$ cat src/rtl/uart_pkg.sv
// Shared UART definitions: receiver state encoding, default frame geometry and line levels.
// Used by both the RX and TX sides of the serial link.
package uart_pkg;

  typedef enum logic [2:0] {
    IDLE   = 3'd0,
    START  = 3'd1,
    DATA   = 3'd2,
    PARITY = 3'd3,
    STOP   = 3'd4
  } rx_state_e;

  localparam int DEF_CLKS_PER_BIT = 16;
  localparam int DEF_DATA_BITS    = 8;

  localparam logic LINE_IDLE = 1'b1;
  localparam logic START_LVL = 1'b0;
  localparam logic STOP_LVL  = 1'b1;

endpackage

$ cat src/rtl/uart_rx_sync.sv
// Two-flop synchronizer for an asynchronous input; both stages reset to the idle line level.
module uart_rx_sync
  import uart_pkg::*;
(
  input  logic clk,
  input  logic rst,
  input  logic d,
  output logic q
);

  logic meta_q;
  logic sync_q;

  always_ff @(posedge clk or posedge rst) begin
    if (rst) begin
      meta_q <= LINE_IDLE;
      sync_q <= LINE_IDLE;
    end else begin
      meta_q <= d;
      sync_q <= meta_q;
    end
  end

  assign q = sync_q;

endmodule

$ cat src/rtl/uart_rx_module.sv
// 8N1 UART receiver with mid-bit sampling, false-start rejection and framing-error detection.
// Define UART_RX_PARITY_EN for 8E1 frames with a live parity_error output.
module uart_rx_module
  import uart_pkg::*;
#(
  parameter int CLKS_PER_BIT = DEF_CLKS_PER_BIT,
  parameter int DATA_BITS    = DEF_DATA_BITS
) (
  input  logic                 clk,
  input  logic                 rst,
  input  logic                 rx,
  output logic [DATA_BITS-1:0] data_out,
  output logic                 data_valid,
  output logic                 framing_error,
  output logic                 parity_error,
  output logic                 busy
);

  localparam int CNT_W = $clog2(CLKS_PER_BIT);
  localparam int IDX_W = $clog2(DATA_BITS);
  localparam logic [CNT_W-1:0] HALF_LAST = CNT_W'(CLKS_PER_BIT / 2 - 1);
  localparam logic [CNT_W-1:0] BIT_LAST  = CNT_W'(CLKS_PER_BIT - 1);
  localparam logic [IDX_W-1:0] IDX_LAST  = IDX_W'(DATA_BITS - 1);

  rx_state_e            state_q, state_d;
  logic [CNT_W-1:0]     cnt_q, cnt_d;
  logic [IDX_W-1:0]     idx_q, idx_d;
  logic [DATA_BITS-1:0] shift_q, shift_d;
  logic [DATA_BITS-1:0] data_out_q, data_out_d;
  logic                 data_valid_q, data_valid_d;
  logic                 framing_error_q, framing_error_d;
  logic                 rx_s;
`ifdef UART_RX_PARITY_EN
  logic                 par_bad_q, par_bad_d;
  logic                 parity_error_q, parity_error_d;
`endif

  uart_rx_sync u_sync (
    .clk (clk),
    .rst (rst),
    .d   (rx),
    .q   (rx_s)
  );

  always_comb begin
    state_d         = state_q;
    cnt_d           = cnt_q + CNT_W'(1);
    idx_d           = idx_q;
    shift_d         = shift_q;
    data_out_d      = data_out_q;
    data_valid_d    = 1'b0;
    framing_error_d = 1'b0;
`ifdef UART_RX_PARITY_EN
    par_bad_d       = par_bad_q;
    parity_error_d  = 1'b0;
`endif
    case (state_q)
      IDLE: begin
        cnt_d = '0;
        if (rx_s == START_LVL) state_d = START;
      end
      START: begin
        // Re-check the line at mid start bit; a high level here was only a glitch.
        if (cnt_q == HALF_LAST) begin
          if (rx_s == START_LVL) begin
            state_d = DATA;
            idx_d   = '0;
          end else begin
            state_d = IDLE;
          end
        end
      end
      DATA: begin
        if (cnt_q == BIT_LAST) begin
          shift_d = {rx_s, shift_q[DATA_BITS-1:1]};
          idx_d   = idx_q + IDX_W'(1);
          cnt_d   = '0;
          if (idx_q == IDX_LAST) begin
`ifdef UART_RX_PARITY_EN
            state_d = PARITY;
`else
            state_d = STOP;
`endif
          end
        end
      end
`ifdef UART_RX_PARITY_EN
      PARITY: begin
        if (cnt_q == BIT_LAST) begin
          par_bad_d = (rx_s != ^shift_q);
          state_d   = STOP;
        end
      end
`endif
      STOP: begin
        // Leave at mid stop bit so an immediately following start edge is not missed.
        if (cnt_q == BIT_LAST) begin
          state_d = IDLE;
          if (rx_s == STOP_LVL) begin
            data_out_d     = shift_q;
            data_valid_d   = 1'b1;
`ifdef UART_RX_PARITY_EN
            parity_error_d = par_bad_q;
`endif
          end else begin
            framing_error_d = 1'b1;
          end
        end
      end
      default: state_d = IDLE;
    endcase
    if (state_d != state_q) cnt_d = '0;
  end

  always_ff @(posedge clk or posedge rst) begin
    if (rst) begin
      state_q         <= IDLE;
      cnt_q           <= '0;
      idx_q           <= '0;
      data_out_q      <= '0;
      data_valid_q    <= 1'b0;
      framing_error_q <= 1'b0;
`ifdef UART_RX_PARITY_EN
      par_bad_q       <= 1'b0;
      parity_error_q  <= 1'b0;
`endif
    end else begin
      state_q         <= state_d;
      cnt_q           <= cnt_d;
      idx_q           <= idx_d;
      data_out_q      <= data_out_d;
      data_valid_q    <= data_valid_d;
      framing_error_q <= framing_error_d;
`ifdef UART_RX_PARITY_EN
      par_bad_q       <= par_bad_d;
      parity_error_q  <= parity_error_d;
`endif
    end
  end

  // The assembly register carries no control meaning, so it is left out of reset.
  always_ff @(posedge clk) begin
    shift_q <= shift_d;
  end

  assign data_out      = data_out_q;
  assign data_valid    = data_valid_q;
  assign framing_error = framing_error_q;
  assign busy          = (state_q != IDLE);
`ifdef UART_RX_PARITY_EN
  assign parity_error  = parity_error_q;
`else
  assign parity_error  = 1'b0;
`endif

endmodule

$ cat config.mk
export PLATFORM = ihp-sg13g2
export DESIGN_NAME = uart_rx_module
export DESIGN_NICKNAME = d
export VERILOG_FILES = /design/src/rtl/uart_pkg.sv /design/src/rtl/uart_rx_sync.sv /design/src/rtl/uart_rx_module.sv
export SDC_FILE = /design/constraint.sdc
export NUM_CORES = 1
export LEC_CHECK = 0
export ABC_CLOCK_PERIOD_IN_PS = 3050
export BUFFER_PORTS_ARGS = -buffer_cell sg13g2_buf_2
export CORE_MARGIN = 24
export CORE_UTILIZATION = 30
export DETAILED_ROUTE_END_ITERATION = 10
export MAX_ROUTING_LAYER = Metal4
export PLACE_DENSITY = 0.47
export SLEW_MARGIN = 20
export SYNTH_ARGS = -nofsm -noshare
export SYNTH_HDL_FRONTEND = slang
export SYNTH_SLANG_ARGS = --single-unit
$ cat constraint.sdc
create_clock -name clk -period 3.05 [get_ports clk]
set_input_delay 0.61 -clock clk [delete_from_list [all_inputs] [get_ports clk]]
set_output_delay 0.61 -clock clk [all_outputs]
set_load 0.02 [all_outputs]
# [Word-level counts from Yosys, hierarchy flattened]
# Cells that the tools add are included.
[totals] ff_bits=30 inputBits=3 output_inout_bits=12 elab_cells=47
[classes] add_sub_neg=2 n_eq_ne=10 muxes=20 n_reduce_logical=6
[ops] op="$mux 3" n=8
[ops] op="$pmux 3 s4" n=1
[ops] op="$mux 4" n=2
[ops] op="$pmux 4 s2" n=1
[ops] op="$eq 3x3->1 const B" n=2
[ops] op="$mux 1" n=6
[ops] op="$ne 2x2->1 const B" n=3
[ops] op="$pmux 3 s2" n=1
[ops] op="$add 4x1->4 const B" n=1
[ops] op="$eq 4x3->1 const B" n=1
[ops] op="$eq 4x4->1 const B" n=1
[ops] op="$reduce_and 4->1" n=1
[ops] op="$add 3x1->3 const B" n=1
[ops] op="$eq 3x1->1 const B" n=1
[ops] op="$eq 3x2->1 const B" n=1
[ops] op="$logic_not 3->1" n=1
[ops] op="$ne 3x3->1" n=1
[ops] op="$reduce_and 3->1" n=1
[ops] op="$reduce_bool 3->1" n=1
[ops] op="$mux 2" n=1
[ops] op="$reduce_and 2->1" n=1
[ops] op="$reduce_bool 2->1" n=1

# [Longest topological paths before layout]
# Gate-level depths: netlist of the first run.
[logic_depth] word_depth=6 ltp_mapped=5 mapped_depth_nobuf=4

# [Cells and area by module]
# A second synthesis of the first run with hierarchy kept.
[hier_totals] cells_unflattened=103 area_unflattened_um2=2297.0
[by_module_without_submodules] mod="uart_rx_module" n_inst=1 cells_per_inst=98 area_each_um2=2177.3 seq_area_each_um2=1371.7
[by_module_without_submodules] mod="uart_rx_sync" n_inst=1 cells_per_inst=5 area_each_um2=119.8 seq_area_each_um2=98.0

# [Worst setup path after synthesis of the first run]
# OpenSTA, ideal clock, no wires.
[synth_path] path_kind="register to output" start="register state_q[0]" end="output busy" arrival_ps=439 required_ps=2440 setup_slack_ps=2001 stages_incl_launch_ff=3 path_buffers=1 path_cell_list="dfrbpq_1 > buf_4 > or3_1"
[synth_between] elab_chain_cells=1
[synth_lines] item="start: declaration" line="uart_rx_module.sv:25" text="rx_state_e state_q, state_d;"
[synth_lines] item="start signal: assignment" line="uart_rx_module.sv:128" text="state_q <= state_d;"
[synth_lines] item="$reduce_bool 3->1" line="uart_rx_module.sv:149" text="assign busy = (state_q != IDLE);"
[synth_lines] item="end: declaration" line="uart_rx_module.sv:16" text="output logic busy"
# Every way passes these cells.

# [Final worst setup path of the first run]
[layout_path] start="register cnt_q[0]" end="register shift_q[7]"
[layout_between] elab_chain_cells=2
[layout_lines] item="start: declaration" line="uart_rx_module.sv:26" text="logic [CNT_W-1:0] cnt_q, cnt_d;"
[layout_lines] item="start signal: assignment" line="uart_rx_module.sv:129" text="cnt_q <= cnt_d;"
[layout_lines] item="$eq 4x4->1" line="uart_rx_module.sv:74" text="if (cnt_q == BIT_LAST) begin"
[layout_lines] item="$reduce_and 2->1 (no source line)"
[layout_lines] item="end signal: assignment" line="uart_rx_module.sv:143" text="shift_q <= shift_d;"
[layout_lines] item="end: declaration" line="uart_rx_module.sv:28" text="logic [DATA_BITS-1:0] shift_q, shift_d;"
# Every way passes these cells.
# A chain may end at the register's enable or synchronous reset.

==> reports/qor.tcl, run 1 <==
set qor(drt-wirelength-per-cell_um) 24.0
set qor(max_cap_violations) 0
set qor(grt_max_degree) 9
set qor(post-dp-hpwl_um) 2570
set qor(design.portCount) 15
set qor(cts-root-buf) {sg13g2_buf_4}
set qor(dr_total_vias) 850
set qor(synthDistinctLibCells) 27
set qor(pins_over_their_fanout_limit) 0
set qor(drive_gt1_share_pct) 15.2
set qor(final-hold-violation-count) 0
set qor(synth_area_um2) 2360
set qor(gp_congestion) 0.539
set qor(cts.sink_count) 30
set qor(cts.hold.buffers_added) 0
set qor(maxSlewHeadroom_pct) 78.1
set qor(worst_skew_pair.late_latency_ns) 0.22
set qor(final_util_pct) 36.4
set qor(power.switching_fraction_pct) 18.3
set qor(vdd.ir_drop.worst_v) 0.00186
set qor(layout_min_cycle_time_ns) 1.48
set qor(final_min_period_over_clock_period_pct) 48.6
set qor(layout.cells.most_common_list) {sg13g2_dfrbpq_1, sg13g2_mux2_1, sg13g2_buf_2}
set qor(final_common_cell) {sg13g2_dfrbpq_1}
set qor(area_growth_pct) 13.0
set qor(tap-cell-count) 0
set qor(place_ws_ns) 1.52
set qor(totalNegativeSetupSlack_ns) 0
set qor(count_of_instances_resized_after_the_clock_tree_is_built) 0
set qor(finalSetupViolCount) 0
set qor(gate_count_after_technology_mapping) 112
set qor(post_synth.cell_area_avg_um2) 21.1
set qor(seq_power_share_pct) 67.1
set qor(run_status) {complete, no violations}
set qor(initial_utilization_pct) 32.2
set qor(die-width_um) 137
set qor(arrival_ns) 1.58
set qor(dr.first_iter.drc_count) 66
set qor(final_net_count) 148
set qor(cts_buffer_depth) 2
set qor(r2r_setup_slack_ns) 1.57
set qor(cts_made_buffers) 9
set qor(combinational_fraction_of_design_power_pct) 10.5
set qor(htree_levels) 3
set qor(layout_setup_ws_ns) 1.57
set qor(start_kind) {flop}
set qor(register_bit_count_reported_by_yosys) 30
set qor(post_drt_via_cell_ratio) 5.86
set qor(vias_in_the_first_global_route) 917
set qor(drtAntennaViolNets) 0
set qor(tritoncts) {done}
set qor(fin_skew_ns) 0.00353
set qor(power_per_cell_area_nw_per_um2) 334
set qor(synth_sequential_area_ratio_pct) 62.2
set qor(rsz0062_at_grt) {no}
set qor(internal_power_mw) 0.730
set qor(post-route-drc-count) 0
set qor(cts_setup_buffers) 0
set qor(crit_slowest_cell) {sg13g2_nor4_1}
set qor(totalWireLength_um) 3480
set qor(die_height_um) 137
set qor(upper_clock_frequency_limit_mhz) 675
set qor(grt_overflow) 0
set qor(final.hold.worst_slack_ns) 0.196
set qor(clock_power_share_pct) 22.4
set qor(timing_worst_slew_pin_value_ns) 0.550
set qor(final-max-slew-violation-count) 0
set qor(cts.clk_slew.worst_paths_ns) 0.04
set qor(fin_cells) 145
set qor(placeableCoreArea_um2) 7340
set qor(worst_setup_path_end_kind) {flop}
set qor(crit_chain) {nand4_1, nor4_1, buf_1, mux2_1}
set qor(antenna-diode-count) 0
set qor(firstDrtPassIters) 4
set qor(cp_data_required_time_ns) 3.15
set qor(worstSetupPathType) {reg2reg}
set qor(min_path_type) {reg2reg}
set qor(dieArea_um2) 18700
set qor(switchingPower_mw) 0.163
set qor(postSynth.topFlopCell) {sg13g2_dfrbpq_1}
set qor(crit_fanout) 6
set qor(ys_warn_count) 1
set qor(power_leakage_nw) 303
set qor(post-place-cells) 134
set qor(portbufs) 13
set qor(track_usage_pct) 4.12
set qor(grt_pass1_wl_um) 5650
set qor(core.rowCount) 22
set qor(antenna_found_initial) 0
set qor(critPathMaxStageDelay_ns) 0.48
-- power by group through the flow --
stage | logic, mW | registers, mW | clock network [mW]
detailed placement | 0.0938 | 0.605 | 0
CTS | 0.0945 | 0.599 | 0.206
global placement | 0.0940 | 0.604 | 0
floorplan | 0.0799 | 0.599 | 0
global route | 0.107 | 0.603 | 0.223
finish | 0.0939 | 0.600 | 0.200
-- stage by stage --
step	area, µm²	power [mW]
global route	2670	0.933
global placement	2530	0.698
CTS	2670	0.900
detailed placement	2530	0.699
floorplan	2410	0.678
finish	2670	0.893
-- synth_stat cells (2+ instances only) --
master / count / share of area (%)
sg13g2_a22oi_1: 4 / 1.8
sg13g2_and2_1: 5 / 1.9
sg13g2_buf_4: 2 / 1.2
sg13g2_dfrbpq_1: 30 / 62
sg13g2_inv_1: 8 / 1.8
sg13g2_mux2_1: 17 / 13
sg13g2_nand2_1: 6 / 1.8
sg13g2_nand2b_1: 4 / 1.5
sg13g2_nand3_1: 2 / 0.77
sg13g2_nand4_1: 2 / 0.92
sg13g2_nor2_1: 7 / 2.1
sg13g2_nor2b_1: 4 / 1.5
sg13g2_nor3_1: 3 / 1.2
sg13g2_nor4_1: 2 / 0.92
sg13g2_o21ai_1: 4 / 1.5
-- worst max-delay path, delay by kind of cell, from the launching register on --
kind	cells	cell delay, ns
AND/OR/NAND/NOR	2	0.68
flip-flops	1	0.23
multiplexers	1	0.19
buffers and inverters	1	0.27
-- final timing paths --
path / depth (start not counted) / startpoint / endpoint
min in group asynchronous: 2 / rst / u_sync.meta_q
hold reg to reg: 0 / u_sync.meta_q / u_sync.q
setup / recovery: 4 / cnt_q[0] / shift_q[7]
setup reg to reg: 4 / cnt_q[0] / shift_q[7]
hold / removal: 0 / u_sync.meta_q / u_sync.q
max in group asynchronous: 4 / rst / data_out[3]
-- logic make-up after synthesis --
| kind of cell | Yosys count | synth area share, % |
|---|---|---|
| XOR/XNOR | 2 | 1.23 |
| AO/OA/AOI/OAI | 10 | 4.37 |
| AND/OR/NAND/NOR | 39 | 14.8 |
| other | 2 | 0.614 |
| flip-flops | 30 | 62.2 |
| multiplexers | 17 | 13.0 |
| buffers and inverters | 12 | 3.76 |
-- state kept, by name (all words and copies together) (netlist names) --
signal / cells
shift_q: 8
framing_error: 1
data_out: 8
cnt_q: 4
data_valid: 1
u_sync.meta_q: 1
idx_q: 3
u_sync.q: 1
state_q: 3
-- per-layer routing --
layer	up-vias	routed length, µm	GRT usage (%)
Metal1	464	-	-
Metal2	373	1810	7.39
Metal3	13	1610	4.70
Metal4	0	53	0.0757
Metal5	-	0	-
-- layout make-up --
class | count | area, µm²
fillers | 472 | 4670
clock buffers | 9 | 131
multi-input cells | 68 | 791
repair buffers | 19 | 161
clock inverters | 2 | 10.9
flip-flops and latches | 30 | 1470
inverters | 8 | 43.5
tie cells | 9 | 65.3
No activity file was read; power rests on OpenSTA's default activity.
==> inputs of run 2 (changes only) <==
- ABC_CLOCK_PERIOD_IN_PS: 3050 -> 1300
- PLACE_DENSITY: 0.47 -> 0.49
- clock period: 3.05 -> 1.3 ns (I/O delays scaled with it)
==> reports/qor.tcl, run 2 (same netlist as run 1, synthesis figures left out) <==
set qor(worst_setup_path_end_kind) {flop}
set qor(cts-root-buf) {sg13g2_buf_4}
set qor(htree_levels) 3
set qor(final-max-slew-violation-count) 0
set qor(switchingPower_mw) 0.391
set qor(power_leakage_nw) 300
set qor(dr.first_iter.drc_count) 41
set qor(r2r.worst_path.cells) 5
set qor(seq_power_share_pct) 67.2
set qor(grt_max_degree) 9
set qor(final_net_count) 150
set qor(startpoint) {cnt_q[0]}
set qor(grt_pass1_wl_um) 5670
set qor(start_kind) {flop}
set qor(power_per_cell_area_nw_per_um2) 785
set qor(fin_skew_ns) 0.00455
set qor(timing.hold.worst_path_depth) 2
set qor(timing_worst_slew_pin_value_ns) 0.214
set qor(rsz0062_at_grt) {no}
set qor(finalSetupViolCount) 0
set qor(cp_data_required_time_ns) 1.41
set qor(detailroute.wirelength.metal3_um) 1770
set qor(route.layer.metal2.wl_um) 1750
set qor(final_common_cell) {sg13g2_dfrbpq_1}
set qor(initial_utilization_pct) 32.2
set qor(tap-cell-count) 0
set qor(combinational_fraction_of_design_power_pct) 10.6
set qor(antenna-diode-count) 0
set qor(internal_power_mw) 1.72
set qor(post-place-cells) 135
set qor(arrival_ns) 1.25
set qor(crit_slowest_cell) {sg13g2_dfrbpq_1}
set qor(fin_cells) 147
set qor(cts.sink_count) 30
set qor(drtAntennaViolNets) 0
set qor(layout.cells.most_common_list) {sg13g2_dfrbpq_1, sg13g2_mux2_1, sg13g2_buf_2}
set qor(r2r-end) {cnt_q[2]}
set qor(critPathMaxStageDelay_ns) 0.24
set qor(crit_fanout) 6
set qor(detailed_place.area_um2) 2540
set qor(worstSetupPathType) {reg2reg}
set qor(dr_total_vias) 845
set qor(clock_power_share_pct) 22.2
set qor(antenna_found_initial) 0
set qor(vias_in_the_first_global_route) 936
set qor(post-route-drc-count) 0
set qor(crit_chain) {and4_1, nand4_1, a221oi_1, buf_2, nor2_1}
set qor(grt_overflow) 0
set qor(totalNegativeSetupSlack_ns) 0
set qor(cts.clk_slew.worst_paths_ns) 0.04
set qor(drt-wirelength-per-cell_um) 24.0
set qor(power.switching_fraction_pct) 18.5
set qor(layout_min_cycle_time_ns) 1.14
set qor(tritoncts) {done}
set qor(gp_congestion) 0.550
set qor(maxSlewHeadroom_pct) 91.5
set qor(area_growth_pct) 14.0
set qor(cts_made_buffers) 9
set qor(track_usage_pct) 4.10
set qor(final_cell_area_um2) 2690
set qor(vdd.ir_drop.worst_v) 0.00460
set qor(start_point_of_the_worst_hold_path) {rx}
set qor(run_status) {complete, no violations}
set qor(min_path_type) {in2reg}
set qor(worst_skew_pair.late_latency_ns) 0.22
set qor(dieArea_um2) 18700
set qor(r2r_setup_slack_ns) 0.16
set qor(drive_gt1_share_pct) 17.7
set qor(max_cap_violations) 0
set qor(placeableCoreArea_um2) 7340
set qor(firstDrtPassIters) 4
set qor(cts.hold.buffers_added) 0
set qor(pins_over_their_fanout_limit) 0
set qor(wl_metal4_um) 10
set qor(portbufs) 13
set qor(die_height_um) 137
set qor(post-dp-hpwl_um) 2630
set qor(critical_path.reg2reg.startpoint) {cnt_q[0]}
set qor(final_min_period_over_clock_period_pct) 87.7
set qor(cts_buffer_depth) 2
set qor(die-width_um) 137
set qor(design.portCount) 15
set qor(final-hold-violation-count) 0
set qor(totalWireLength_um) 3530
set qor(highest_routed_layer) {Metal4}
set qor(post_drt_via_cell_ratio) 5.75
set qor(core.rowCount) 22
set qor(upper_clock_frequency_limit_mhz) 877
set qor(hold_ep) {u_sync.meta_q}
==> run 2: worst max-delay path by stage <==
stage / end / slack, ns / cells after the start
after floorplan: cnt_q[1] / 0.29 / 4
after global placement: shift_q[5] / 0.10 / 4
after detailed placement: shift_q[5] / 0.11 / 4
after CTS: shift_q[4] / 0.09 / 4
after global routing: shift_q[4] / 0.05 / 4
final: cnt_q[2] / 0.16 / 5
==> run 2: area by class of cell <==
type	instances	area (µm²)
Fill cell	475	4650
Clock inverter	2	10.9
Clock buffer	9	131
Timing Repair Buffer	21	183
Multi-Input combinational cell	68	791
Tie cell	9	65.3
Sequential cell	30	1470
Inverter	8	43.5
==> run 2: power groups by stage <==
stage	Combinational (mW)	Sequential (mW)	Clock [mW]
6_report	0.225	1.42	0.469
5_1_grt	0.255	1.43	0.527
4_1_cts	0.215	1.42	0.485
3_5_place_dp	0.212	1.43	0
3_3_place_gp	0.204	1.43	0
2_1_floorplan	0.188	1.40	0
==> run 2: critical path: cells and delay by family, from the launching register on <==
family,cells,cell delay (ns)
simple gates,3,0.48
flops,1,0.24
compound gates,1,0.19
buf+inv,1,0.13
==> run 2: per-stage QoR <==
| step | total power [mW] | setup WS (ns) | util (%) | hold WS (ns) |
|---|---|---|---|---|
| global route | 2.22 | 0.0453 | 36.7 | 0.127 |
| global placement | 1.64 | 0.100 | 34.6 | 0.185 |
| finish | 2.11 | 0.159 | 36.7 | 0.145 |
| detailed placement | 1.65 | 0.108 | 34.6 | 0.184 |
| floorplan | 1.59 | 0.293 | - | 0.184 |
| CTS | 2.12 | 0.0947 | 36.5 | 0.139 |
==> run 2: metal layers <==
metal / up-vias / GRT usage, %
Metal5: - / -
Metal2: 375 / 6.79
Metal3: 2 / 5.19
Metal4: 0 / 0
Metal1: 468 / -
==> run 2: repair_timing <==
item,CTS,global route
setup endpoints to repair,0,10
gates resized for setup,0,1
setup buffers,0,1
==> inputs of run 3 (changes only) <==
- ABC_AREA: not set -> 1
==> reports/qor.tcl, run 3 <==
set qor(min_path_type) {in2reg}
set qor(ranking_of_synthesized_cells_by_area) {sg13g2_dfrbpq_1, sg13g2_nand2_1, sg13g2_o21ai_1, sg13g2_inv_1, sg13g2_nor3_1}
set qor(ys_warn_count) 1
set qor(final_cell_area_um2) 2640
set qor(die_height_um) 137
set qor(synth_sequential_area_ratio_pct) 62.4
set qor(final-hold-violation-count) 0
set qor(post-route-drc-count) 0
set qor(vdd.ir_drop.worst_v) 0.00417
set qor(firstDrtPassIters) 4
set qor(gate_count_after_technology_mapping) 135
set qor(upper_clock_frequency_limit_mhz) 883
set qor(post_synth_top_area_share_pct) 62.4
set qor(synth_area_um2) 2360
set qor(design.portCount) 15
set qor(run_status) {complete, no violations}
set qor(count_of_instances_resized_after_the_clock_tree_is_built) 0
set qor(post_synth_most_frequent_cells) {sg13g2_nand2_1, sg13g2_dfrbpq_1, sg13g2_o21ai_1}
set qor(grt.metal4_usage_pct) 0.126
set qor(combinational_fraction_of_design_power_pct) 7.9
set qor(cts.hold.buffers_added) 0
set qor(grt_max_degree) 9
set qor(drtAntennaViolNets) 0
set qor(cp_data_required_time_ns) 1.39
set qor(portbufs) 13
set qor(antenna-diode-count) 0
set qor(yosys.area.top_type) {sg13g2_dfrbpq_1}
set qor(drt-wirelength-per-cell_um) 20.1
set qor(dr_total_vias) 916
set qor(grt_overflow) 0
set qor(start_kind) {flop}
set qor(pins_over_their_fanout_limit) 0
set qor(timing_worst_slew_pin_value_ns) 0.241
set qor(die-width_um) 137
set qor(power.switching_fraction_pct) 17.1
set qor(totalNegativeSetupSlack_ns) 0
set qor(synth_most_common_cell) {sg13g2_nand2_1}
set qor(grt_most_used_layer) {Metal2}
set qor(layout.cells.most_common_list) {sg13g2_nand2_1, sg13g2_dfrbpq_1, sg13g2_inv_1}
set qor(tap-cell-count) 0
set qor(postSynth.topFlopCell) {sg13g2_dfrbpq_1}
set qor(cts_buffer_depth) 2
set qor(final_net_count) 171
set qor(internal_power_mw) 1.65
set qor(dieArea_um2) 18700
set qor(worstSetupPathType) {reg2reg}
set qor(finalSetupViolCount) 0
set qor(cts.clk_slew.worst_paths_ns) 0.04
set qor(n_fill_cell) 493
set qor(final_min_period_over_clock_period_pct) 87.1
set qor(power_leakage_nw) 300
set qor(final-max-slew-violation-count) 0
set qor(register_bit_count_reported_by_yosys) 30
set qor(track_usage_pct) 4.07
set qor(htree_levels) 3
set qor(worst_setup_path_end_kind) {flop}
set qor(cts_setup_buffers) 0
set qor(synthDistinctLibCells) 21
set qor(core.rowCount) 22
set qor(grt_util_metal3_pct) 4.82
set qor(grt_pass1_wl_um) 5600
set qor(gp_congestion) 0.561
set qor(cts.sink_count) 30
set qor(tritoncts) {done}
set qor(totalWireLength_um) 3370
set qor(rsz0062_at_grt) {no}
set qor(switchingPower_mw) 0.342
set qor(initial_utilization_pct) 32.1
set qor(layout_setup_ws_ns) 0.168
set qor(place_ws_ns) 0.179
set qor(power_per_cell_area_nw_per_um2) 756
set qor(layout_min_cycle_time_ns) 1.13
set qor(detailed_place.area_um2) 2500
set qor(final_util_pct) 35.9
set qor(final_common_cell) {sg13g2_nand2_1}
set qor(arrival_ns) 1.22
set qor(crit_fanout) 8
set qor(seq_power_share_pct) 68.5
set qor(maxSlewHeadroom_pct) 90.4
set qor(clock_power_share_pct) 23.6
set qor(post_synth.cell_area_avg_um2) 17.4
set qor(dr.first_iter.drc_count) 37
set qor(cts-root-buf) {sg13g2_buf_4}
set qor(max_cap_violations) 0
set qor(area_growth_pct) 12.1
set qor(post-dp-hpwl_um) 2520
set qor(cts_made_buffers) 9
set qor(post_drt_via_cell_ratio) 5.45
set qor(worst_skew_pair.late_latency_ns) 0.22
set qor(antenna_found_initial) 0
set qor(vias_in_the_first_global_route) 1000
set qor(groute.layer.metal2.usage_pct) 7.04
set qor(placeableCoreArea_um2) 7340
set qor(drive_gt1_share_pct) 15.5
set qor(fin_skew_ns) 0.00228
## run 3: changes by cell type after synthesis, sizes merged, moves of 4 or more
cell   previous run  this run
a22oi             4         0
and2              5         0
inv               8        17
mux2             17         0
nand2             6        36
nand3             2         6
nor3              3         8
o21ai             4        18
## run 3: kinds of logic after synthesis
logic type	synth area share, %
compound gates	8.47
xor+xnor	1.85
buf+inv	6.86
flops	62.4
other cells	0.616
simple gates	19.8
## run 3: final timing paths
kind,end,from,slack [ns],cells after the start
setup / recovery,data_out[6],cnt_q[0],0.17,5
hold / removal,u_sync.meta_q,rx,0.15,2
setup reg to reg,data_out[6],cnt_q[0],0.17,5
hold reg to reg,u_sync.q,u_sync.meta_q,0.19,0
max in group asynchronous,state_q[0],rst,0.60,3
min in group asynchronous,idx_q[2],rst,0.39,2
## run 3: area by class of cell
class | count | area (µm²) | share of cell area (%)
repair buffers | 19 | 161 | 6.12
clock inverters | 2 | 10.9 | 0.412
inverters | 17 | 92.5 | 3.51
multi-input cells | 82 | 709 | 26.9
flip-flops and latches | 30 | 1470 | 55.7
clock buffers | 9 | 131 | 4.95
tie cells | 9 | 65.3 | 2.47
## run 3: metrics by stage
stage	power, mW	hold slack, ns	cells
2_1_floorplan	1.49	0.184	142
3_3_place_gp	1.53	0.186	157
3_5_place_dp	1.54	0.184	157
4_1_cts	2.02	0.138	168
5_1_grt	2.08	0.122	168
6_report	1.99	0.150	168
## run 3: worst max-delay path: stages (launching register included)
cell and delay, ns:
sg13g2_dfrbpq_1 0.21, sg13g2_nand3_1 0.16, sg13g2_nor2_2 0.15, sg13g2_nand3_1 0.18
sg13g2_buf_1 0.19, sg13g2_o21ai_1 0.11
## run 3: power groups by stage
| stage | clock [mW] | sequential, mW | combinational [mW] |
|---|---|---|---|
| final | 0.471 | 1.37 | 0.157 |
| after floorplan | 0 | 1.37 | 0.122 |
| after detailed placement | 0 | 1.38 | 0.155 |
| after global routing | 0.535 | 1.37 | 0.177 |
| after CTS | 0.492 | 1.37 | 0.160 |
| after global placement | 0 | 1.38 | 0.154 |
## run 3: metal layers
metal	up-vias	routed length [µm]
Metal3	8	1510
Metal1	511	-
Metal5	-	0
Metal4	0	64
Metal2	397	1800
